Note: the PDK is modified. The flow below ran on IHP SG13G2 with a modified .lib file, in which the cells' delays, pin capacitances and power were randomly rescaled. The results are therefore not those of the original IHP SG13G2. The other PDK files (.lef, .gds, wire RC) are unchanged.

--- src/rtl/alu_shift_pipe_if.sv ---
// ---------------------------------------------------------------------------
// alu_shift_pipe_if
//   Bundles the request and result handshakes of the alu_shift_pipe shifter.
//
//   Request side : in_valid, in_ready, in_op[2:0], in_data[63:0],
//                  in_shamt[5:0], in_tag[TAG_W-1:0]
//   Result side  : out_valid, out_ready, out_result[63:0],
//                  out_tag[TAG_W-1:0], out_illegal
//   Status       : op_count[31:0] (results delivered since reset)
//
//   modport master : the producer/consumer environment around the block
//   modport slave  : the shifter pipeline itself
// ---------------------------------------------------------------------------
interface alu_shift_pipe_if #(
    parameter int TAG_W = 5
);
    logic             in_valid;
    logic             in_ready;
    logic [2:0]       in_op;
    logic [63:0]      in_data;
    logic [5:0]       in_shamt;
    logic [TAG_W-1:0] in_tag;

    logic             out_valid;
    logic             out_ready;
    logic [63:0]      out_result;
    logic [TAG_W-1:0] out_tag;
    logic             out_illegal;
    logic [31:0]      op_count;

    modport master (
        output in_valid,
        output in_op,
        output in_data,
        output in_shamt,
        output in_tag,
        output out_ready,
        input  in_ready,
        input  out_valid,
        input  out_result,
        input  out_tag,
        input  out_illegal,
        input  op_count
    );

    modport slave (
        input  in_valid,
        input  in_op,
        input  in_data,
        input  in_shamt,
        input  in_tag,
        input  out_ready,
        output in_ready,
        output out_valid,
        output out_result,
        output out_tag,
        output out_illegal,
        output op_count
    );
endinterface

--- src/rtl/alu_shift_pipe.sv ---
// ---------------------------------------------------------------------------
// alu_shift_pipe
//   Two-stage valid/ready pipelined 64-bit shifter (RV64 SLL/SRL/SRA and the
//   32-bit W variants). S1 registers the accepted request, the shift is
//   computed combinationally from S1, and S2 registers the result.
//
//   Ports
//     clk   : rising-edge clock
//     rst   : synchronous active-high reset (overrides everything)
//     flush : synchronous discard of all in-flight operations
//     bus   : alu_shift_pipe_if.slave
//               in_op encoding: 000 SLL, 001 SRL, 010 SRA,
//                               100 SLLW, 101 SRLW, 110 SRAW,
//                               011/111 illegal (result 0, out_illegal 1)
// ---------------------------------------------------------------------------
module alu_shift_pipe #(
    parameter int TAG_W = 5
) (
    input  logic              clk,
    input  logic              rst,
    input  logic              flush,
    alu_shift_pipe_if.slave   bus
);

    // -----------------------------------------------------------------------
    // Helper functions
    // -----------------------------------------------------------------------

    // Mirror a 64-bit word so a right shifter can also produce left shifts.
    function automatic logic [63:0] rev64(input logic [63:0] v);
        logic [63:0] r;
        r = 64'd0;
        for (int i = 0; i < 64; i++) begin
            r[i] = v[63 - i];
        end
        return r;
    endfunction

    // Six-layer 2:1 mux right shifter; each layer shifts by a power of two
    // and back-fills with the sign bit when arith is set.
    function automatic logic [63:0] shr64(input logic [63:0] v,
                                          input logic [5:0]  amt,
                                          input logic        arith);
        logic        fill;
        logic [63:0] l1;
        logic [63:0] l2;
        logic [63:0] l3;
        logic [63:0] l4;
        logic [63:0] l5;
        logic [63:0] l6;
        fill = arith & v[63];
        l1 = amt[0] ? {fill,          v[63:1]}   : v;
        l2 = amt[1] ? {{2{fill}},     l1[63:2]}  : l1;
        l3 = amt[2] ? {{4{fill}},     l2[63:4]}  : l2;
        l4 = amt[3] ? {{8{fill}},     l3[63:8]}  : l3;
        l5 = amt[4] ? {{16{fill}},    l4[63:16]} : l4;
        l6 = amt[5] ? {{32{fill}},    l5[63:32]} : l5;
        return l6;
    endfunction

    // Sign-extend the low word into a full 64-bit value.
    function automatic logic [63:0] sext32(input logic [31:0] v);
        return {{32{v[31]}}, v};
    endfunction

    // -----------------------------------------------------------------------
    // State
    // -----------------------------------------------------------------------
    logic             s1_valid_q,  s1_valid_d;
    logic [2:0]       s1_op_q,     s1_op_d;
    logic [63:0]      s1_data_q,   s1_data_d;
    logic [5:0]       s1_shamt_q,  s1_shamt_d;
    logic [TAG_W-1:0] s1_tag_q,    s1_tag_d;

    logic             s2_valid_q,   s2_valid_d;
    logic [63:0]      s2_result_q,  s2_result_d;
    logic [TAG_W-1:0] s2_tag_q,     s2_tag_d;
    logic             s2_illegal_q, s2_illegal_d;

    logic [31:0]      op_count_q,   op_count_d;

    // -----------------------------------------------------------------------
    // Handshake terms
    // -----------------------------------------------------------------------
    logic s1_adv_s;
    logic in_ready_s;
    logic deliver_s;

    // S1 may move forward when S2 is empty or is being drained this cycle.
    assign s1_adv_s   = !s2_valid_q || bus.out_ready;
    // in_ready never looks at in_valid; flush blocks acceptance outright.
    assign in_ready_s = !flush && (!s1_valid_q || s1_adv_s);
    // A result handed out on a flush edge is discarded, so it is not counted.
    assign deliver_s  = s2_valid_q && bus.out_ready && !flush;

    // -----------------------------------------------------------------------
    // Shift datapath between S1 and S2
    // -----------------------------------------------------------------------
    logic        is_word_s;
    logic [5:0]  amt_s;
    logic [63:0] src_s;
    logic [63:0] raw_s;
    logic        illegal_s;
    logic [63:0] result_s;

    // Select operand/amount, run the shared right shifter, fix up W results.
    always_comb begin
        is_word_s = s1_op_q[2];
        amt_s     = is_word_s ? {1'b0, s1_shamt_q[4:0]} : s1_shamt_q;
        src_s     = s1_data_q;
        raw_s     = 64'd0;
        illegal_s = 1'b0;
        case (s1_op_q[1:0])
            2'b00: begin
                // Left shift is reverse / shift right / reverse.
                src_s = s1_data_q;
                raw_s = rev64(shr64(rev64(src_s), amt_s, 1'b0));
            end
            2'b01: begin
                src_s = is_word_s ? {32'd0, s1_data_q[31:0]} : s1_data_q;
                raw_s = shr64(src_s, amt_s, 1'b0);
            end
            2'b10: begin
                src_s = is_word_s ? sext32(s1_data_q[31:0]) : s1_data_q;
                raw_s = shr64(src_s, amt_s, 1'b1);
            end
            default: begin
                raw_s     = 64'd0;
                illegal_s = 1'b1;
            end
        endcase
        // W results keep only the low word, sign-extended from bit 31.
        if (is_word_s) begin
            result_s = sext32(raw_s[31:0]);
        end else begin
            result_s = raw_s;
        end
    end

    // -----------------------------------------------------------------------
    // Next-state logic
    // -----------------------------------------------------------------------

    // Pipeline advance, acceptance, flush and delivery counting.
    always_comb begin
        s1_valid_d   = s1_valid_q;
        s1_op_d      = s1_op_q;
        s1_data_d    = s1_data_q;
        s1_shamt_d   = s1_shamt_q;
        s1_tag_d     = s1_tag_q;
        s2_valid_d   = s2_valid_q;
        s2_result_d  = s2_result_q;
        s2_tag_d     = s2_tag_q;
        s2_illegal_d = s2_illegal_q;
        op_count_d   = op_count_q;

        if (flush) begin
            s1_valid_d = 1'b0;
            s2_valid_d = 1'b0;
        end else begin
            // S2 takes S1 (or empties); payload only changes when S1 holds
            // an op, so a stalled result stays put.
            if (s1_adv_s) begin
                s2_valid_d = s1_valid_q;
                if (s1_valid_q) begin
                    s2_result_d  = result_s;
                    s2_tag_d     = s1_tag_q;
                    s2_illegal_d = illegal_s;
                end else begin
                    s2_result_d  = s2_result_q;
                end
            end else begin
                s2_valid_d = s2_valid_q;
            end

            // S1 refills on the same edge it drains, so no bubble appears.
            if (in_ready_s) begin
                s1_valid_d = bus.in_valid;
                if (bus.in_valid) begin
                    s1_op_d    = bus.in_op;
                    s1_data_d  = bus.in_data;
                    s1_shamt_d = bus.in_shamt;
                    s1_tag_d   = bus.in_tag;
                end else begin
                    s1_op_d    = s1_op_q;
                end
            end else begin
                s1_valid_d = s1_valid_q;
            end

            if (deliver_s) begin
                op_count_d = op_count_q + 32'd1;
            end else begin
                op_count_d = op_count_q;
            end
        end
    end

    // State registers with synchronous reset.
    always_ff @(posedge clk) begin
        if (rst) begin
            s1_valid_q   <= 1'b0;
            s1_op_q      <= 3'd0;
            s1_data_q    <= 64'd0;
            s1_shamt_q   <= 6'd0;
            s1_tag_q     <= '0;
            s2_valid_q   <= 1'b0;
            s2_result_q  <= 64'd0;
            s2_tag_q     <= '0;
            s2_illegal_q <= 1'b0;
            op_count_q   <= 32'd0;
        end else begin
            s1_valid_q   <= s1_valid_d;
            s1_op_q      <= s1_op_d;
            s1_data_q    <= s1_data_d;
            s1_shamt_q   <= s1_shamt_d;
            s1_tag_q     <= s1_tag_d;
            s2_valid_q   <= s2_valid_d;
            s2_result_q  <= s2_result_d;
            s2_tag_q     <= s2_tag_d;
            s2_illegal_q <= s2_illegal_d;
            op_count_q   <= op_count_d;
        end
    end

    // -----------------------------------------------------------------------
    // Outputs
    // -----------------------------------------------------------------------
    assign bus.in_ready    = in_ready_s;
    assign bus.out_valid   = s2_valid_q;
    assign bus.out_result  = s2_result_q;
    assign bus.out_tag     = s2_tag_q;
    assign bus.out_illegal = s2_illegal_q;
    assign bus.op_count    = op_count_q;

endmodule

--- src/flat_wrapper.sv ---
// flat-port wrapper written by rule: the top's interface ports become plain ports
module alu_shift_pipe_flat 
#(
    parameter int TAG_W = 5
)
  (clk, rst, flush, bus_in_valid, bus_in_op, bus_in_data, bus_in_shamt, bus_in_tag, bus_out_ready, bus_in_ready, bus_out_valid, bus_out_result, bus_out_tag, bus_out_illegal, bus_op_count);
  alu_shift_pipe_if #(.TAG_W(TAG_W)) bus_i ();
  input  logic clk;
  input  logic rst;
  input  logic flush;
  input wire logic [$bits(bus_i.in_valid)-1:0] bus_in_valid;
  input wire logic [$bits(bus_i.in_op)-1:0] bus_in_op;
  input wire logic [$bits(bus_i.in_data)-1:0] bus_in_data;
  input wire logic [$bits(bus_i.in_shamt)-1:0] bus_in_shamt;
  input wire logic [$bits(bus_i.in_tag)-1:0] bus_in_tag;
  input wire logic [$bits(bus_i.out_ready)-1:0] bus_out_ready;
  output wire logic [$bits(bus_i.in_ready)-1:0] bus_in_ready;
  output wire logic [$bits(bus_i.out_valid)-1:0] bus_out_valid;
  output wire logic [$bits(bus_i.out_result)-1:0] bus_out_result;
  output wire logic [$bits(bus_i.out_tag)-1:0] bus_out_tag;
  output wire logic [$bits(bus_i.out_illegal)-1:0] bus_out_illegal;
  output wire logic [$bits(bus_i.op_count)-1:0] bus_op_count;
  assign bus_i.in_valid = bus_in_valid;
  assign bus_i.in_op = bus_in_op;
  assign bus_i.in_data = bus_in_data;
  assign bus_i.in_shamt = bus_in_shamt;
  assign bus_i.in_tag = bus_in_tag;
  assign bus_i.out_ready = bus_out_ready;
  assign bus_in_ready = bus_i.in_ready;
  assign bus_out_valid = bus_i.out_valid;
  assign bus_out_result = bus_i.out_result;
  assign bus_out_tag = bus_i.out_tag;
  assign bus_out_illegal = bus_i.out_illegal;
  assign bus_op_count = bus_i.op_count;
  alu_shift_pipe #(.TAG_W(TAG_W)) u_core (.clk(clk), .rst(rst), .flush(flush), .bus(bus_i));
endmodule
--- config.mk ---
export PLATFORM = ihp-sg13g2
export DESIGN_NAME = alu_shift_pipe_flat
export DESIGN_NICKNAME = d
export VERILOG_FILES = /design/src/rtl/alu_shift_pipe_if.sv /design/src/rtl/alu_shift_pipe.sv /design/src/flat_wrapper.sv
export SDC_FILE = /design/constraint.sdc
export NUM_CORES = 1
export LEC_CHECK = 0
export BUFFER_PORTS_ARGS = -buffer_cell sg13g2_buf_2
export CAP_MARGIN = 15
export CORE_MARGIN = 24
export CORE_UTILIZATION = 55
export DETAILED_ROUTE_END_ITERATION = 7
export GPL_TIMING_DRIVEN = 0
export HOLD_SLACK_MARGIN = 0.06
export LIB_FILES = /design/modified/sg13g2_stdcell_typ_1p20V_25C.lib
export PLACE_DENSITY = 0.75
export SKIP_LAST_GASP = 1
export SYNTH_ARGS = -nofsm -noshare
export SYNTH_HDL_FRONTEND = slang
export SYNTH_SLANG_ARGS = --single-unit
--- constraint.sdc ---
create_clock -name clk -period 7 [get_ports clk]
set_input_delay 0.7 -clock clk [delete_from_list [all_inputs] [get_ports clk]]
set_output_delay 0.7 -clock clk [all_outputs]
set_load 0.01 [all_outputs]
--- ihp-sg13g2_excerpts/config.mk ---
# Some lines of ihp-sg13g2/config.mk
# The design's config.mk overrides what is set with ?=.
export DONT_USE_CELLS += \
sg13g2_lgcp_1 \
sg13g2_sighold \
sg13g2_slgcp_1 \
sg13g2_dfrbp_2
export CORE_MARGIN ?= 17.5
export PLACE_DENSITY ?= 0.65
export MIN_ROUTING_LAYER    ?= Metal2
export MAX_ROUTING_LAYER    ?= Metal5
--- ihp-sg13g2_excerpts/tech.lef ---
# Some lines of ihp-sg13g2/lef/sg13g2_tech.lef
LAYER Metal2
  TYPE ROUTING ;
  DIRECTION VERTICAL ;
  PITCH 0.48 ;
  WIDTH 0.20 ;
END Metal2
LAYER Metal3
  TYPE ROUTING ;
  DIRECTION HORIZONTAL ;
  PITCH 0.42 ;
  WIDTH 0.20 ;
END Metal3
LAYER Metal4
  TYPE ROUTING ;
  DIRECTION VERTICAL ;
  PITCH 0.48 ;
  WIDTH 0.20 ;
END Metal4
LAYER Metal5
  TYPE ROUTING ;
  DIRECTION HORIZONTAL ;
  PITCH 0.42 ;
  WIDTH 0.20 ;
END Metal5
# Some lines of ihp-sg13g2/lef/sg13g2_stdcell.lef
SITE CoreSite
  CLASS CORE ;
  SIZE 0.48 BY 3.78 ;
END CoreSite
--- ihp-sg13g2_excerpts/setRC.tcl ---
# Some lines of ihp-sg13g2/setRC.tcl
# kohm/um and pF/um, for estimates until the routed wires are extracted.
set_layer_rc -layer Metal2 -resistance 2.53519E-03 -capacitance 1.69121E-04
set_layer_rc -layer Metal3 -resistance 1.54329E-03 -capacitance 1.82832E-04
set_layer_rc -layer Metal4 -resistance 6.31424E-04 -capacitance 1.66454E-04
set_layer_rc -layer Metal5 -resistance 6.84051E-04 -capacitance 8.57431E-05
set_wire_rc -signal -resistance 2.07259E-03 -capacitance 1.73072E-04
set_wire_rc -clock -resistance 2.48603E-03 -capacitance 1.44812E-04
--- ihp-sg13g2_excerpts/modified/cells.lib ---
/* modified .lib (not the original values) */
/* Excerpt of the modified library that the flow read. It holds, for a selection of cell families,
   the type with the most instances after synthesis of the first run. It also covers part of the
   worst setup path after layout of the first run. Some of that path's arcs have their delay table,
   with only the index points near the path's slews and loads. Where several tables fit an arc's
   edges, the slowest sets its delay; tables that set no delay on this path are left out. Further
   tables are examples, with their first few index points only. Everything else is left out. */
/* /design/modified/sg13g2_stdcell_typ_1p20V_25C.lib (modified) */
library (sg13g2_stdcell_typ_1p20V_25C) {
  delay_model : table_lookup;
  capacitive_load_unit (1,pf);
  leakage_power_unit : "1pW";
  time_unit : "1ns";
  voltage_unit : "1V";
  input_threshold_pct_fall : 50;
  input_threshold_pct_rise : 50;
  nom_voltage : 1.2;
  output_threshold_pct_fall : 50;
  output_threshold_pct_rise : 50;
  slew_lower_threshold_pct_fall : 20;
  slew_lower_threshold_pct_rise : 20;
  slew_upper_threshold_pct_fall : 80;
  slew_upper_threshold_pct_rise : 80;
  power_lut_template (POWER_7x7ds1) {
    variable_1 : input_transition_time;
    variable_2 : total_output_net_capacitance;
  }
  lu_table_template (TIMING_DELAY_7x7ds1) {
    variable_1 : input_net_transition;
    variable_2 : total_output_net_capacitance;
  }
  power_lut_template (passive_POWER_7x1ds1) {
    variable_1 : input_transition_time;
  }
  cell (sg13g2_a21oi_1) {
    area : 9.072;
    cell_leakage_power : 123.635;
    pin (Y) {
      direction : "output";
      function : "!((A1*A2)+B1)";
      max_capacitance : 0.3;
    }
    pin (A1) {
      direction : "input";
      capacitance : 0.00406879;
    }
    pin (A2) {
      direction : "input";
      capacitance : 0.00411681;
    }
    pin (B1) {
      direction : "input";
      capacitance : 0.00388569;
    }
  }
  cell (sg13g2_a221oi_1) {
    area : 14.5152;
    pin (Y) {
      direction : "output";
      function : "!((A1*A2)+(B1*B2)+C1)";
      max_capacitance : 0.3;
      timing () {
        related_pin : "B2";
        timing_sense : negative_unate;
        timing_type : combinational;
        when : "(A1 * !A2 * B1 * !C1)";
        cell_rise (TIMING_DELAY_7x7ds1) {
          index_1 ("0.0966, 0.174, 0.3294, 0.6408");
          index_2 ("0.001, 0.0234, 0.039");
          values ( \
            "0.149894, 0.371349, 0.522694", \
            "0.173238, 0.400775, 0.552303", \
            "0.209065, 0.457588, 0.611897", \
            "0.258225, 0.55671, 0.723782" \
          );
        }
      }
    }
    pin (A1) {
      direction : "input";
      capacitance : 0.00400484;
    }
    pin (A2) {
      direction : "input";
      capacitance : 0.00405333;
    }
    pin (B1) {
      direction : "input";
      capacitance : 0.00394812;
    }
    pin (B2) {
      direction : "input";
      capacitance : 0.0040778;
    }
    pin (C1) {
      direction : "input";
      capacitance : 0.00385547;
    }
  }
  cell (sg13g2_and2_1) {
    area : 9.072;
    cell_leakage_power : 185.774;
    pin (X) {
      direction : "output";
      function : "(A*B)";
      max_capacitance : 0.3;
      timing () {
        related_pin : "A";
        timing_sense : positive_unate;
        timing_type : combinational;
        cell_rise (TIMING_DELAY_7x7ds1) {
          index_1 ("0.0186, 0.0966, 0.174");
          index_2 ("0.001, 0.0234, 0.039");
          values ( \
            "0.0901646, 0.183712, 0.243148", \
            "0.133943, 0.228813, 0.288146", \
            "0.162671, 0.258665, 0.318305" \
          );
        }
      }
    }
    pin (A) {
      direction : "input";
      capacitance : 0.00305107;
    }
    pin (B) {
      direction : "input";
      capacitance : 0.00304334;
    }
  }
  cell (sg13g2_buf_1) {
    area : 7.2576;
    cell_leakage_power : 89.3568;
    pin (X) {
      direction : "output";
      function : "A";
      max_capacitance : 0.3;
    }
    pin (A) {
      direction : "input";
      capacitance : 0.00289714;
    }
  }
  cell (sg13g2_buf_4) {
    area : 14.5152;
    pin (X) {
      direction : "output";
      function : "A";
      max_capacitance : 1.2;
      timing () {
        related_pin : "A";
        timing_sense : positive_unate;
        timing_type : combinational;
        cell_rise (TIMING_DELAY_7x7ds1) {
          index_1 ("0.0186, 0.0966, 0.174, 0.3294, 0.6408, 1.263");
          index_2 ("0.001, 0.0936, 0.156");
          values ( \
            "0.0729886, 0.150866, 0.196209", \
            "0.115939, 0.195035, 0.240141", \
            "0.146331, 0.227974, 0.272907", \
            "0.191596, 0.278766, 0.322562", \
            "0.25791, 0.353926, 0.398791", \
            "0.3539, 0.466311, 0.512606" \
          );
        }
      }
    }
    pin (A) {
      direction : "input";
      capacitance : 0.00473875;
    }
  }
  cell (sg13g2_dfrbpq_1) {
    area : 48.9888;
    cell_leakage_power : 326.73;
    pin (Q) {
      direction : "output";
      function : "IQ";
      max_capacitance : 0.3;
      timing () {
        related_pin : "CLK";
        timing_sense : non_unate;
        timing_type : rising_edge;
        cell_rise (TIMING_DELAY_7x7ds1) {
          index_1 ("0.0186, 0.0966");
          index_2 ("0.001, 0.0234, 0.039");
          values ( \
            "0.134428, 0.190538, 0.22779", \
            "0.166739, 0.223344, 0.260695" \
          );
        }
      }
    }
    pin (CLK) {
      direction : "input";
      capacitance : 0.00362828;
      internal_power () {
        rise_power (passive_POWER_7x1ds1) {
          index_1 ("0.0186, 0.0966");
          values ( \
            "0.00651761, 0.00628969" \
          );
        }
      }
    }
    pin (D) {
      direction : "input";
      capacitance : 0.0018597;
    }
    pin (RESET_B) {
      direction : "input";
      capacitance : 0.00666352;
    }
    ff (IQ,IQN) {
      clear : "RESET_B'";
      clocked_on : "CLK";
      next_state : "D";
    }
  }
  cell (sg13g2_inv_1) {
    area : 5.4432;
    cell_leakage_power : 55.4428;
    pin (Y) {
      direction : "output";
      function : "!(A)";
      max_capacitance : 0.3;
      timing () {
        related_pin : "A";
        timing_sense : negative_unate;
        timing_type : combinational;
        cell_rise (TIMING_DELAY_7x7ds1) {
          index_1 ("0.0186, 0.0966");
          index_2 ("0.001, 0.0234, 0.039");
          values ( \
            "0.0275567, 0.113762, 0.171704", \
            "0.0533768, 0.170688, 0.230938" \
          );
        }
      }
    }
    pin (A) {
      direction : "input";
      capacitance : 0.00387106;
    }
  }
  cell (sg13g2_mux2_1) {
    area : 18.144;
    cell_leakage_power : 290.68;
    pin (X) {
      direction : "output";
      function : "(!S*A0)+(S*A1)";
      max_capacitance : 0.3;
      timing () {
        related_pin : "A0";
        timing_sense : positive_unate;
        timing_type : combinational;
        cell_rise (TIMING_DELAY_7x7ds1) {
          index_1 ("0.0186, 0.0966");
          index_2 ("0.001, 0.0234, 0.039");
          values ( \
            "0.0762072, 0.144328, 0.187146", \
            "0.110464, 0.178905, 0.221816" \
          );
        }
      }
      internal_power () {
        related_pin : "S";
        rise_power (POWER_7x7ds1) {
          index_1 ("0.0186, 0.0966");
          index_2 ("0.001, 0.0234");
          values ( \
            "0.00453838, 0.00472868", \
            "0.00449272, 0.00467336" \
          );
        }
      }
    }
    pin (A0) {
      direction : "input";
      capacitance : 0.00425424;
    }
    pin (A1) {
      direction : "input";
      capacitance : 0.00441345;
    }
    pin (S) {
      direction : "input";
      capacitance : 0.00772697;
    }
  }
  cell (sg13g2_nand2_1) {
    area : 7.2576;
    cell_leakage_power : 52.8096;
    pin (Y) {
      direction : "output";
      function : "!(A*B)";
      max_capacitance : 0.3;
      internal_power () {
        related_pin : "B";
        rise_power (POWER_7x7ds1) {
          index_1 ("0.0186, 0.0966");
          index_2 ("0.001, 0.0234, 0.039");
          values ( \
            "0.00115089, 0.00123794, 0.00122338", \
            "0.00106088, 0.00115762, 0.00116069" \
          );
        }
      }
    }
    pin (A) {
      direction : "input";
      capacitance : 0.00328996;
    }
    pin (B) {
      direction : "input";
      capacitance : 0.00339506;
    }
  }
  cell (sg13g2_nand3_1) {
    area : 9.072;
    pin (Y) {
      direction : "output";
      function : "!(A*B*C)";
      max_capacitance : 0.3;
      timing () {
        related_pin : "C";
        timing_sense : negative_unate;
        timing_type : combinational;
        cell_fall (TIMING_DELAY_7x7ds1) {
          index_1 ("0.0966, 0.174");
          index_2 ("0.001, 0.0234");
          values ( \
            "0.116879, 0.315506", \
            "0.140843, 0.352758" \
          );
        }
      }
    }
    pin (A) {
      direction : "input";
      capacitance : 0.00328294;
    }
    pin (B) {
      direction : "input";
      capacitance : 0.00343082;
    }
    pin (C) {
      direction : "input";
      capacitance : 0.00339625;
    }
  }
  cell (sg13g2_nor2_1) {
    area : 7.2576;
    cell_leakage_power : 77.9481;
    pin (Y) {
      direction : "output";
      function : "!(A+B)";
      max_capacitance : 0.3;
    }
    pin (A) {
      direction : "input";
      capacitance : 0.00352719;
    }
    pin (B) {
      direction : "input";
      capacitance : 0.00338611;
    }
  }
  cell (sg13g2_nor3_1) {
    area : 9.072;
    pin (Y) {
      direction : "output";
      function : "!(A+B+C)";
      max_capacitance : 0.3;
      timing () {
        related_pin : "B";
        timing_sense : negative_unate;
        timing_type : combinational;
        cell_fall (TIMING_DELAY_7x7ds1) {
          index_1 ("0.0186, 0.0966");
          index_2 ("0.001, 0.0234, 0.039");
          values ( \
            "0.0333794, 0.0937091, 0.134392", \
            "0.067747, 0.150566, 0.194251" \
          );
        }
      }
    }
    pin (A) {
      direction : "input";
      capacitance : 0.00349274;
    }
    pin (B) {
      direction : "input";
      capacitance : 0.00350582;
    }
    pin (C) {
      direction : "input";
      capacitance : 0.00336256;
    }
  }
  cell (sg13g2_o21ai_1) {
    area : 9.072;
    cell_leakage_power : 139.304;
    pin (Y) {
      direction : "output";
      function : "!((A1+A2)*B1)";
      max_capacitance : 0.3;
      timing () {
        related_pin : "B1";
        timing_sense : negative_unate;
        timing_type : combinational;
        when : "(!A1 * A2)";
        cell_rise (TIMING_DELAY_7x7ds1) {
          index_1 ("0.174, 0.3294, 0.6408");
          index_2 ("0.001, 0.0234, 0.039");
          values ( \
            "0.0487596, 0.143091, 0.188176", \
            "0.0626005, 0.188429, 0.243307", \
            "0.0809461, 0.256044, 0.328896" \
          );
        }
      }
    }
    pin (A1) {
      direction : "input";
      capacitance : 0.0047876;
    }
    pin (A2) {
      direction : "input";
      capacitance : 0.00474365;
    }
    pin (B1) {
      direction : "input";
      capacitance : 0.00455767;
    }
  }
  cell (sg13g2_or2_1) {
    area : 9.072;
    cell_leakage_power : 86.1713;
    pin (X) {
      direction : "output";
      function : "(A+B)";
      max_capacitance : 0.3;
      timing () {
        related_pin : "A";
        timing_sense : positive_unate;
        timing_type : combinational;
        cell_rise (TIMING_DELAY_7x7ds1) {
          index_1 ("0.0186, 0.0966, 0.174");
          index_2 ("0.001, 0.0234, 0.039");
          values ( \
            "0.05073, 0.110107, 0.149197", \
            "0.0841774, 0.144025, 0.183163", \
            "0.105747, 0.166378, 0.205478" \
          );
        }
      }
    }
    pin (A) {
      direction : "input";
      capacitance : 0.00269094;
    }
    pin (B) {
      direction : "input";
      capacitance : 0.00250386;
    }
  }
  cell (sg13g2_tiehi) {
    area : 7.2576;
    cell_leakage_power : 74.9053;
    pin (L_HI) {
      direction : "output";
      function : "1";
    }
  }
  cell (sg13g2_xor2_1) {
    area : 14.5152;
    cell_leakage_power : 160.791;
    pin (X) {
      direction : "output";
      function : "(A^B)";
      max_capacitance : 0.3;
      timing () {
        related_pin : "A";
        timing_sense : non_unate;
        timing_type : combinational;
        cell_rise (TIMING_DELAY_7x7ds1) {
          index_1 ("0.0186, 0.0966");
          index_2 ("0.001, 0.0234, 0.039");
          values ( \
            "0.0587262, 0.190667, 0.281033", \
            "0.0873396, 0.223767, 0.314427" \
          );
        }
      }
    }
    pin (A) {
      direction : "input";
      capacitance : 0.00649216;
    }
    pin (B) {
      direction : "input";
      capacitance : 0.00580324;
    }
  }
}
The following results are with the modified .lib, not the original.
* Word-level counts from Yosys, hierarchy flattened *
Cells that the tools add are included.

word-level totals
  word-level logic and storage cells = 52
  input bits = 83
  output and inout bits = 104
  bits in registers = 182

cells by class
  bitwise gates (word level) = 1
  reductions and logical operators = 14
  $add $sub $neg = 1
  multiplexer cells = 24
  equality and inequality tests = 2

operator list
  kind                                            count
  2-to-1 mux 64 bit                               15
  2-to-1 mux 63 bit                               6
  case mux 64 bit (3 select lines)                1
  adder 32 x 1 -> 32 bit (second input constant)  1
  2-to-1 mux 6 bit                                1
  AND reduction 3 bit                             2
  logical AND 1 bit                               3
  zero test 1 bit                                 3
  OR reduction 3 bit                              1
  == test 2 x 1 -> 1 bit (second input constant)  1
  == test 2 bit (second input constant)           1
  zero test 2 bit                                 1
  logical OR 1 bit                                2
  AND reduction 2 bit                             1
  OR reduction 2 bit                              1
  2-to-1 mux 1 bit                                1
  NOT 1 bit                                       1

* Logic depth before layout (Yosys ltp) *
Gate-level depths: netlist of the first run.

  depth in word-level cells = 9
  mapped depth = 14
  mapped depth without buffers = 8

* Least setup slack after synthesis of the first run *
OpenSTA, ideal clock, no wires.

  kind = input to register
  start point = input flush
  end point = register u_core.op_count_q[28], in the netlist u_core.bus.op_count[28]
  arrival time = 2.661 ns
  library setup time = 0.105 ns
  buffers on the path = 4
  required time = 6.895 ns
  setup slack = 4.234 ns
  cell stages on the path = 12
  cells stage by stage = nand3b_1 -> buf_4 -> nor3_2 -> nand4_1 -> buf_4 -> nor4_2 -> and4_1 -> buf_4 -> nand3_1 -> buf_4 -> nor3_2 -> mux2_1

between the ends
  longest elaborated chain between the ends = 3
  elaborated cells on any way between the ends = 4
  classes of those cells = 1 x bitwise; 3 x reduce/logical

ends and longest elaborated chain
  what                               RTL line               source
  from (decl)                        flat_wrapper.sv:10     input logic flush;
  zero test 1 bit                    alu_shift_pipe.sv:94   assign deliver_s = s2_valid_q && bus.out_ready && !flush;
  logical AND 1 bit                  alu_shift_pipe.sv:94
  AND reduction 2 bit (no line) (*)  --
  to (signal assigned)               alu_shift_pipe.sv:222  op_count_q <= op_count_d;
  to (decl)                          alu_shift_pipe.sv:80   logic [31:0] op_count_q, op_count_d;

Every way passes the cells marked *; elsewhere a longest branch is shown, timed or not.
A chain may end at the register's enable or synchronous reset.

* Worst setup path in the final report of the first run *
  start point = register u_core.s1_shamt_q[0]
  end point = register u_core.s2_result_q[46], in the netlist u_core.bus.out_result[46]

between the ends
  longest elaborated chain between the ends = 9
  elaborated cells on any way between the ends = 21
  classes of those cells = 21 x mux

ends and longest elaborated chain
  what                                                           RTL line               source
  from (decl)                                                    alu_shift_pipe.sv:72   logic [5:0] s1_shamt_q, s1_shamt_d;
  from (signal assigned)                                         alu_shift_pipe.sv:216  s1_shamt_q <= s1_shamt_d;
  2-to-1 mux 6 bit (*)                                           alu_shift_pipe.sv:109  amt_s = is_word_s ? {1'b0, s1_shamt_q[4:0]} : s1_shamt_q;
  2-to-1 mux 63 bit / 2-to-1 mux 64 bit (equally long branches)  alu_shift_pipe.sv:52   l1 = amt[0] ? {fill, v[63:1]} : v;
  2-to-1 mux 63 bit / 2-to-1 mux 64 bit (equally long branches)  alu_shift_pipe.sv:53   l2 = amt[1] ? {{2{fill}}, l1[63:2]} : l1;
  2-to-1 mux 63 bit / 2-to-1 mux 64 bit (equally long branches)  alu_shift_pipe.sv:54   l3 = amt[2] ? {{4{fill}}, l2[63:4]} : l2;
  2-to-1 mux 63 bit / 2-to-1 mux 64 bit (equally long branches)  alu_shift_pipe.sv:55   l4 = amt[3] ? {{8{fill}}, l3[63:8]} : l3;
  2-to-1 mux 63 bit / 2-to-1 mux 64 bit (equally long branches)  alu_shift_pipe.sv:56   l5 = amt[4] ? {{16{fill}}, l4[63:16]} : l4;
  2-to-1 mux 63 bit / 2-to-1 mux 64 bit (equally long branches)  alu_shift_pipe.sv:57   l6 = amt[5] ? {{32{fill}}, l5[63:32]} : l5;
  case mux 64 bit (3 select lines) (*)                           alu_shift_pipe.sv:113  case (s1_op_q[1:0])
  2-to-1 mux 64 bit (*)                                          alu_shift_pipe.sv:133  if (is_word_s) begin
  to (signal assigned)                                           alu_shift_pipe.sv:219  s2_result_q <= s2_result_d;
  to (decl)                                                      alu_shift_pipe.sv:76   logic [63:0] s2_result_q, s2_result_d;

Marks and branches as above.

* Use of the excerpt's cells after synthesis of the first run *
instances and area
  library cell      count  total area (um^2)
  nand2_1           317    2300.7
  a21oi_1           225    2041.2
  mux2_1            219    3973.5
  buf_1             219    1589.4
  dfrbpq_1          182    8916.0
  nor2_1            169    1226.5
  o21ai_1           155    1406.2
  a221oi_1          86     1248.3
  nand3_1           59     535.2
  inv_1             58     315.7
  and2_1            57     517.1
  nor3_1            53     480.8
  buf_4             33     479.0
  or2_1             23     208.7
  xor2_1            16     232.2
  tiehi             1      7.3
  other types (21)  453    9017.7
  all cells         2325   34495.5

* Slew, load and delay along the final worst setup path of the first run *
Loads are pin plus wire capacitance. Wire resistance can move a delay away from a plain table lookup.

start of the path
  kind = register to register
  launch clock arrival = 0.4794 ns

arc by arc
  library cell  pins      transitions   input wire delay (ns)  input transition (ns)  load capacitance (pF)  cell delay (ns)
  dfrbpq_1      CLK to Q  rise to rise  0.0000                 0.0296                 0.0068                 0.1533
  buf_4         A to X    rise to rise  0.0005                 0.0326                 0.0286                 0.1026
  buf_1         A to X    rise to rise  0.0021                 0.0458                 0.0680                 0.2518
  buf_4         A to X    rise to rise  0.0043                 0.2901                 0.0296                 0.2059
  buf_1         A to X    rise to rise  0.0014                 0.0572                 0.0836                 0.3045
  buf_4         A to X    rise to rise  0.0043                 0.3526                 0.0428                 0.2339
  buf_1         A to X    rise to rise  0.0019                 0.0718                 0.1133                 0.3959
  buf_8         A to X    rise to rise  0.0068                 0.4769                 0.0423                 0.2012
  buf_1         A to X    rise to rise  0.0020                 0.0533                 0.1361                 0.4495
  buf_4         A to X    rise to rise  0.0176                 0.5694                 0.0377                 0.2777
  buf_1         A to X    rise to rise  0.0025                 0.0751                 0.1416                 0.4725
  buf_4         A to X    rise to rise  0.0082                 0.5913                 0.0348                 0.2801
  buf_1         A to X    rise to rise  0.0022                 0.0734                 0.1314                 0.4442
  buf_4         A to X    rise to rise  0.0060                 0.5492                 0.0447                 0.2802
  buf_1         A to X    rise to rise  0.0034                 0.0805                 0.1044                 0.3733
  nand2_1       A to Y    rise to fall  0.0115                 0.4384                 0.0070                 0.2020
  nand3_1       B to Y    fall to rise  0.0009                 0.1573                 0.0107                 0.1546
  nand3_1       C to Y    rise to fall  0.0013                 0.1177                 0.0232                 0.3228
  o21ai_1       B1 to Y   fall to rise  0.0024                 0.4097                 0.0042                 0.0871
  nor3_1        B to Y    rise to fall  0.0002                 0.0791                 0.0351                 0.1661
  a221oi_1      B2 to Y   fall to rise  0.0071                 0.1777                 0.0040                 0.2044

end of the path
  arrival time = 6.1296 ns
  required time = 7.3200 ns
  setup slack = 1.1904 ns

The following results are with the modified .lib, not the original.
==> summary.md, run 1 <==
| Metric | Value |
|---|---|
| Maximum clock frequency | 0.172 GHz |
| TritonCTS Buffers | 49 |
| Worst R2R End | u_core.bus.out_result[46] |
| Synth top area share | 0.258 |
| Clk_skew | ~0.046 ns |
| Share of cells above drive strength 1 | 0.115 |
| Maxcap violations | 0 |
| Worst hold path endpoint | u_core.bus.out_result[7] |
| Slowest CP cell | buf_1 |
| Violated checks | design-rule violations, max-fanout violations |
| Top cells by area, synth | dfrbpq_1 26%, mux4_1 17%, mux2_1 12% |
| CP peak stage delay | 0.47 ns |
| Synth Flop Type | dfrbpq_1 |
| Clock Sinks | 182 |
| Cells along the critical path | buf_4, buf_1, buf_4, buf_1, buf_4, buf_1, buf_8, buf_1, buf_4, buf_1, buf_4, buf_1, buf_4, buf_1, nand2_1, nand3_1, nand3_1, o21ai_1, nor3_1, a221oi_1 |
| Final wirelength | 137 mm |
| Grt Metal4 use | 0.0823 |
| Core ar. | 61,400 um^2 |
| CTS clk-pin slew, worst paths | 0.03 ns |
| CTS tree | done |
| Buffers added on ports | 185 |
| Gpl congestion | approximately 0.83 |
| Die Ht | 298 um |
| Kind of critical path | reg2reg |
| First-pass GRT wire length | 190 mm |
| Yosys top cell by area | dfrbpq_1 |
| DP Area | 39,300 um^2 |
| Metal2 GRT Util | 0.393 |
| Tap cells | 0 |
| Max-fanout violation count | 1 |
| Area of the multi-input gates | roughly 22,000 um^2 |
| GRT overflow | 0 |
| HPWL after DPL | roughly 110 mm |
| Post-synthesis sequential area ratio | 0.258 |
| Via-to-Cell Ratio | 8.03 |
| Final Instance Area | 40,800 um^2 |
| Count leader, synth | nand2_1 |
| 1st-pass router iterations | 8 |
| Hold WC Path Type | reg2reg |
| R2R Setup Slk | 1.19 ns |
| Post-synth cell types | 37 |
| CP Data Required Time | 7.32 ns |
| Post-DRT Antenna Nets | 0 |
| Routed via count | 24,100 |
| Die area | between 80,000 and 90,000 um^2 |
| Synthesis Warnings | 1 |
| P_leak | about 1700 nW |
| RSZ-0062 raised after global routing | no |
| Status | finished with violations |
| Busiest layer in global routing | Metal2 |
| Antenna diode count | 0 |
| Starting DRT DRC Count | 3,913 |
| Post_cts resized | 0 |
| Netlist Area Pre-Place | 34,500 um^2 |
| Die Span X | 298 um |
| Mapped Cells | 2,325 |
| Setup TNS | 0 ns |
| Avg Inst Size Synth | 14.8 um^2 |
| Fin. max-slew vios | 0 |
| Largest net degree at the start of global routing | 17 |
| Arrival time worst endpoint | 6.13 ns |
| Fin crit share | 0.830 |
| # DRC | between 70 and 80 |
| #FFs+latches synth | 182 |
| H-tree levels | 5 |
| Hold Path Cell Cnt | 2 |
| Vias in the first global route | 22,600 |
| Headroom to the max-slew limit | 0.654 |
| Row count | 65 |
| GR Util Metal3 | 0.302 |
| Storage cell area | 8920 um^2 |
| Clock Path Buffers | 3 |
| CTS Hold Bufs | 0 |
| Initial antenna violation count | 0 |
| All-Layer GR Usage | 0.194 |
| Setup crit start kind | flop |
| NumNets Final | 3,071 |
| IO Count | 187 |
| Final Setup Violations | 0 |
| FF-to-FF Start | u_core.s1_shamt_q[0] |
| CP max FO | 8 |
| Initial Utilization | 0.561 |
| Actual slew at the worst max-slew pin | approximately 0.87 ns |
| Post-CTS Setup Bufs | 0 |
| Final hold vios | 0 |
| Fin crit period | 5.81 ns |
| Area delta synth->final | 18.4% |
| DR WL/cell | 45.6 um |
| Post-synth top cells | 317 x nand2_1, 225 x a21oi_1, 219 x buf_1, 219 x mux2_1, 182 x dfrbpq_1 |
| Worst r2r path cells | 20 |
| Clock latency on the worst-skew pair | 0.49 ns |
| CTS root buffer | buf_8 |
| Pwr per Cell Area | 63.0 nW/um^2 |
| Hold path start | u_core.bus.out_result[7] |
| CP dominant cell by count | buf_1 |
| Max VDD drop | 1590 uV |
| Fill cells | 3,159 |
| Crit path capture type | flop |
## worst max-delay path by stage
stage,start,to,slack [ns],cells past startpoint
2_1_floorplan,flush,u_core.bus.op_count[28],4.23,12
3_3_place_gp,u_core.s1_shamt_q[1],u_core.bus.out_result[40],3.76,11
3_5_place_dp,u_core.s1_shamt_q[0],u_core.bus.out_result[57],1.47,19
4_1_cts,u_core.s1_shamt_q[0],u_core.bus.out_result[57],1.40,19
5_1_grt,u_core.s1_shamt_q[0],u_core.bus.out_result[46],1.18,20
6_report,u_core.s1_shamt_q[0],u_core.bus.out_result[46],1.19,20
## per-stage QoR
| stage | total power [mW] | util | worst slack (ns) | cells | hold WS [ns] |
|---|---|---|---|---|---|
| detailed placement | 1.50 | 0.639 | 1.47 | 2937 | 0.292 |
| global route | 2.64 | 0.665 | 1.18 | 2996 | 0.318 |
| finish | 2.57 | 0.665 | 1.19 | 2996 | 0.298 |
| global placement | 1.45 | 0.610 | 3.76 | 2691 | 0.292 |
| CTS | 2.53 | 0.665 | 1.40 | 2996 | 0.301 |
| floorplan | 1.26 | - | 4.23 | 2506 | 0.278 |
## cell families after synthesis
family | Yosys count | synth area share
other | 1 | 0.000210
AO/OA/AOI/OAI | 585 | 0.175
flip-flops | 182 | 0.258
XOR/XNOR | 29 | 0.0122
buffers and inverters | 382 | 0.0897
AND/OR/NAND/NOR | 777 | 0.184
multiplexers | 369 | 0.281
## registers in the layout (all words and copies together) (netlist names)
name                    flops
u_core.bus.out_result      64
u_core.s1_data_q           64
u_core.bus.op_count        32
u_core.s1_shamt_q           6
u_core.bus.out_tag          5
u_core.s1_tag_q             5
u_core.s1_op_q              3
u_core.bus.out_illegal      1
u_core.bus.out_valid        1
u_core.s1_valid_q           1
## metal layers
metal | vias up | share of wire | wire length (um)
Metal1 | 9849 | - | -
Metal2 | 10600 | 0.34 | 47000
Metal3 | 2781 | 0.41 | 55300
Metal4 | 852 | 0.20 | 27200
Metal5 | - | 0.051 | 6980
## power by group
part | switching (mW) | internal (mW)
clock | 0.434 | 0.601
sequential | 0.00908 | 0.850
combinational | 0.499 | 0.177
total | 0.942 | 1.63
## worst max-delay path: cells and delay by family (launching register included)
| family | cells | cell delay, ns |
|---|---|---|
| AOI/OAI and AO/OA | 2 | 0.29 |
| DFF | 1 | 0.15 |
| buffers and inverters | 14 | 4.26 |
| and+or+nand+nor | 4 | 0.84 |
## placed cells by master, fill, tap and decap left out
cell type,synthesis,routed
nor2b_1,29,29
mux2_1,219,219
inv_1,58,68
or3_1,2,2
buf_8,4,37
and4_1,3,3
nand2b_1,21,21
nor2_2,2,2
xor2_1,16,16
buf_2,66,251
buf_16,0,16
or2_1,23,23
and3_1,11,11
inv_2,1,1
a22oi_1,92,92
o21ai_1,155,155
xnor2_1,13,13
dfrbpq_1,182,182
nor4_1,9,9
nand3_1,59,59
nand4_1,8,8
nand2_1,317,317
tiehi,1,182
nand2_2,2,2
nor2_1,169,169
inv_4,1,1
nor3_1,53,53
mux4_1,150,150
buf_4,33,33
nand3b_1,8,8
and2_1,57,57
a21o_1,27,27
a21oi_1,225,225
buf_1,219,465
nor3_2,2,2
nor4_2,1,1
or4_1,1,1
a221oi_1,86,86
## area by class of cell
type | count | area share
clock buffer | 49 | 0.0368
sequential | 182 | 0.218
buffer | 322 | 0.0676
multi-input combinational | 1760 | 0.551
inverter | 60 | 0.00818
clock inverter | 10 | 0.00133
timing repair buffer | 431 | 0.0848
tie | 182 | 0.0323
No activity file was read; power rests on OpenSTA's default activity.
==> run 2, diff against run 1 <==
--- a/config.mk
+++ b/config.mk
@@ -5,6 +5,7 @@
 export SDC_FILE = /design/constraint.sdc
 export NUM_CORES = 1
 export LEC_CHECK = 0
+export ABC_AREA = 1
 export BUFFER_PORTS_ARGS = -buffer_cell sg13g2_buf_2
 export CAP_MARGIN = 15
 export CORE_MARGIN = 24
==> constraint.sdc (replaced) <==
create_clock -name clk -period 5.98 [get_ports clk]
set_input_delay 0.598 -clock clk [delete_from_list [all_inputs] [get_ports clk]]
set_output_delay 0.598 -clock clk [all_outputs]
set_load 0.01 [all_outputs]
The following results are with the modified .lib, not the original.
==> run 2 against run 1 <==
The run ends with max-fanout violations unresolved. Utilization grew 0.19 points. Global-route usage grew 1.8 points. Area after synthesis shrank 7.3%. Clock skew shrank 0.033 ns. Flip-flop and latch count is the same. Cell count grew 21%. Worst hold slack lost 0.0046 ns. Critical path depth grew 2. Register-to-register slack gained 0.38 ns. Total power grew 35%. Combinational power grew 76%.
==> summary.md, run 2 <==
| Metric | Value |
|---|---|
| Status | finished with violations |
| Violated checks | max-fanout violations |
| Final Setup Violations | 0 |
| CTS Hold Bufs | 0 |
| Fin worst setup slack | 1.57 ns |
| Yosys top cell by area | dfrbpq_1 |
| Netlist Area Pre-Place | 32,000 um^2 |
| Finished Core Util | 0.666 |
| Die Ht | ~290 um |
| Final Instance Area | about 38,000 um^2 |
| HPWL after DPL | 119 mm |
| Die Span X | ~290 um |
| Mapped Cells | ~3,000 |
| Count leader, synth | o21ai_1 |
| Post-DRT Antenna Nets | 0 |
| Clock latency on the worst-skew pair | 0.45 ns |
| Initial Utilization | 0.558 |
| TritonCTS Buffers | 49 |
| Starting DRT DRC Count | 4,258 |
| Max VDD drop | roughly 3000 uV |
| Maximum clock frequency | 0.227 GHz |
| H-tree levels | 5 |
| Most frequent cells in the layout | 917 x o21ai_1, 474 x nor2_1, 415 x buf_1 |
| Largest net degree at the start of global routing | 17 |
| R2R Setup Slk | 1.57 ns |
| Synthesis Warnings | 1 |
| Hold slack | approximately 0.29 ns |
| Worst Setup EP | u_core.bus.out_result[58] |
| Synth top area share | 0.279 |
| CTS root buffer | buf_8 |
| DP Area | around 37,000 um^2 |
| Final wirelength | around 140 mm |
| Max-fanout violation count | 1 |
| Actual slew at the worst max-slew pin | 0.499 ns |
| Power share of the combinational group | 0.343 |
| CP peak stage delay | 0.32 ns |
| Int Pwr | 1.93 mW |
| FF-to-FF Start | u_core.s1_shamt_q[0] |
| IO Count | 187 |
| Clock Sinks | 182 |
| Headroom to the max-slew limit | 0.801 |
| GRT overflow | 0 |
| Worst R2R End | u_core.bus.out_result[58] |
| Routed via count | 26,600 |
| CTS clk-pin slew, worst paths | about 0.03 ns |
| Arrival time worst endpoint | between 4 and 5 ns |
| Clock power share | 0.363 |
| Kind of critical path | reg2reg |
| Crit path capture type | flop |
| Initial antenna violation count | 0 |
| Fin crit period | around 4.4 ns |
| All-Layer GR Usage | 0.211 |
| Row count | 63 |
| #FFs+latches synth | 182 |
| Buffers added on ports | 185 |
| Core ar. | 57,400 um^2 |
| Clock Path Buffers | 3 |
| DR WL/cell | 39.0 um |
| Hold WC Path Type | reg2reg |
| Die area | between 80,000 and 90,000 um^2 |
| Maxcap violations | 0 |
| # DRC | 0 |
| Post-synth top cells | 917 x o21ai_1, 474 x nor2_1, 361 x a21oi_1 |
| Tap cells | 0 |
| Area delta synth->final | 19.5% |
| Via-to-Cell Ratio | approximately 7.4 |
| Fin crit share | 0.737 |
| Crit. Startpoint | u_core.s1_shamt_q[0] |
| Worst r2r path cells | 22 |
| CP Data Required Time | 6.31 ns |
| Sw Pwr | 1.53 mW |
| Pwr per Cell Area | 90.5 nW/um^2 |
| Post-CTS Setup Bufs | 0 |
| Post_cts resized | 0 |
| Synth Flop Type | dfrbpq_1 |
| Fin. max-slew vios | 0 |
| Sequential power share | 0.294 |
| 1st-pass router iterations | 8 |
| Top cells by area, synth | dfrbpq_1 28%, o21ai_1 26%, nor2_1 11% |
| Commonest non-fill, non-tap cell in the layout | o21ai_1 |
| NumNets Final | 3,689 |
| Share of cells above drive strength 1 | 0.0894 |
| Vias in the first global route | 24,700 |
| Cells along the critical path | buf_4, buf_4, buf_1, buf_4, buf_1, buf_4, buf_1, buf_4, buf_1, buf_2, buf_1, buf_2, buf_1, o21ai_1, nor2_1, o21ai_1, a21oi_1, nor3_1, nor2_1, a21oi_1, o21ai_1, a21oi_1 |
| Net Sw Frac | 0.442 |
| Avg Inst Size Synth | 10.8 um^2 |
| Final hold vios | 0 |
| Setup crit start kind | flop |
| RSZ-0062 raised after global routing | no |
| Setup TNS | 0 ns |
| CP max FO | 8 |
| P_leak | roughly 1500 nW |
| CP dominant cell by count | buf_1 |
| Clk_skew | 0.0136 ns |
| Post-synthesis sequential area ratio | 0.279 |
| Gpl congestion | 0.781 |
| Post-Place Setup Slack | around 1.8 ns |
| First-pass GRT wire length | 195 mm |
| Post-synth cell types | 33 |
| CTS tree | done |
| Slowest CP cell | buf_1 |
==> run 2: cell types whose count changed after synthesis, sizes merged, moves of 16 or more <==
cell    change
a22oi      -89
a221oi     -84
a21o       -16
and2       -55
mux4      -150
nor2      +308
inv       +153
a21oi     +136
xor2       -16
buf        -73
mux2      -206
nand3      -21
o21ai     +762
nand2      -26
==> run 2: power groups by stage <==
stage	combinational, mW	clock (mW)	sequential [mW]
global route	1.21	1.31	1.02
global placement	1.02	0	1.03
floorplan	0.647	0	1.03
CTS	1.09	1.25	1.02
finish	1.19	1.25	1.02
detailed placement	1.09	0	1.03
==> run 2: cells by family (layout without fill, tap and decap cells) <==
| kind of cell | Yosys count | count (layout) | synth area share |
|---|---|---|---|
| compound gates | 1294 | 1294 | 0.369 |
| buf+inv | 462 | 939 | 0.0998 |
| flops | 182 | 182 | 0.279 |
| mux | 13 | 13 | 0.00737 |
| other cells | 1 | 183 | 0.000227 |
| simple gates | 1004 | 1004 | 0.245 |
==> run 2: worst min path at each step <==
stage | depth (start not counted) | start | end | slack [ns]
after floorplan | 2 | u_core.s1_data_q[0] | u_core.s1_data_q[0] | 0.28
after global placement | 2 | u_core.bus.op_count[18] | u_core.bus.op_count[18] | 0.29
after detailed placement | 2 | u_core.bus.op_count[14] | u_core.bus.op_count[14] | 0.29
after CTS | 2 | u_core.bus.op_count[14] | u_core.bus.op_count[14] | 0.29
after global routing | 3 | bus_in_data[48] | u_core.s1_data_q[48] | 0.30
final | 2 | u_core.bus.op_count[14] | u_core.bus.op_count[14] | 0.29
==> run 2: layout make-up <==
type	instances	area, um^2
Tie cell	182	1320
Multi-Input combinational cell	2311	19900
Clock buffer	49	1500
Antenna cell	1	5.44
Inverter	213	1180
Timing Repair Buffer	418	3370
Sequential cell	182	8920
Fill cell	3360	19100
Clock inverter	10	54.4
Buffer	249	2010
==> run 2: per-stage QoR <==
stage / instances / total power [mW]
after floorplan: 3137 / 1.67
after global placement: 3322 / 2.05
after detailed placement: 3555 / 2.12
after CTS: 3614 / 3.36
after global routing: 3614 / 3.54
final: 3615 / 3.46
==> run 2: worst max-delay path, delay by kind of cell (launching register included) <==
kind | cells | cell delay (ns)
buf+inv | 13 | 2.76
flops | 1 | 0.16
compound gates | 6 | 0.85
simple gates | 3 | 0.52
==> run 2: routing by layer <==
metal | wire length [um] | vias to the layer above | GRT usage
Metal1 | - | 11200 | -
Metal2 | 45800 | 11500 | 0.433
Metal3 | 55900 | 2960 | 0.321
Metal4 | 33500 | 864 | 0.106
Metal5 | 5720 | - | 0.00729
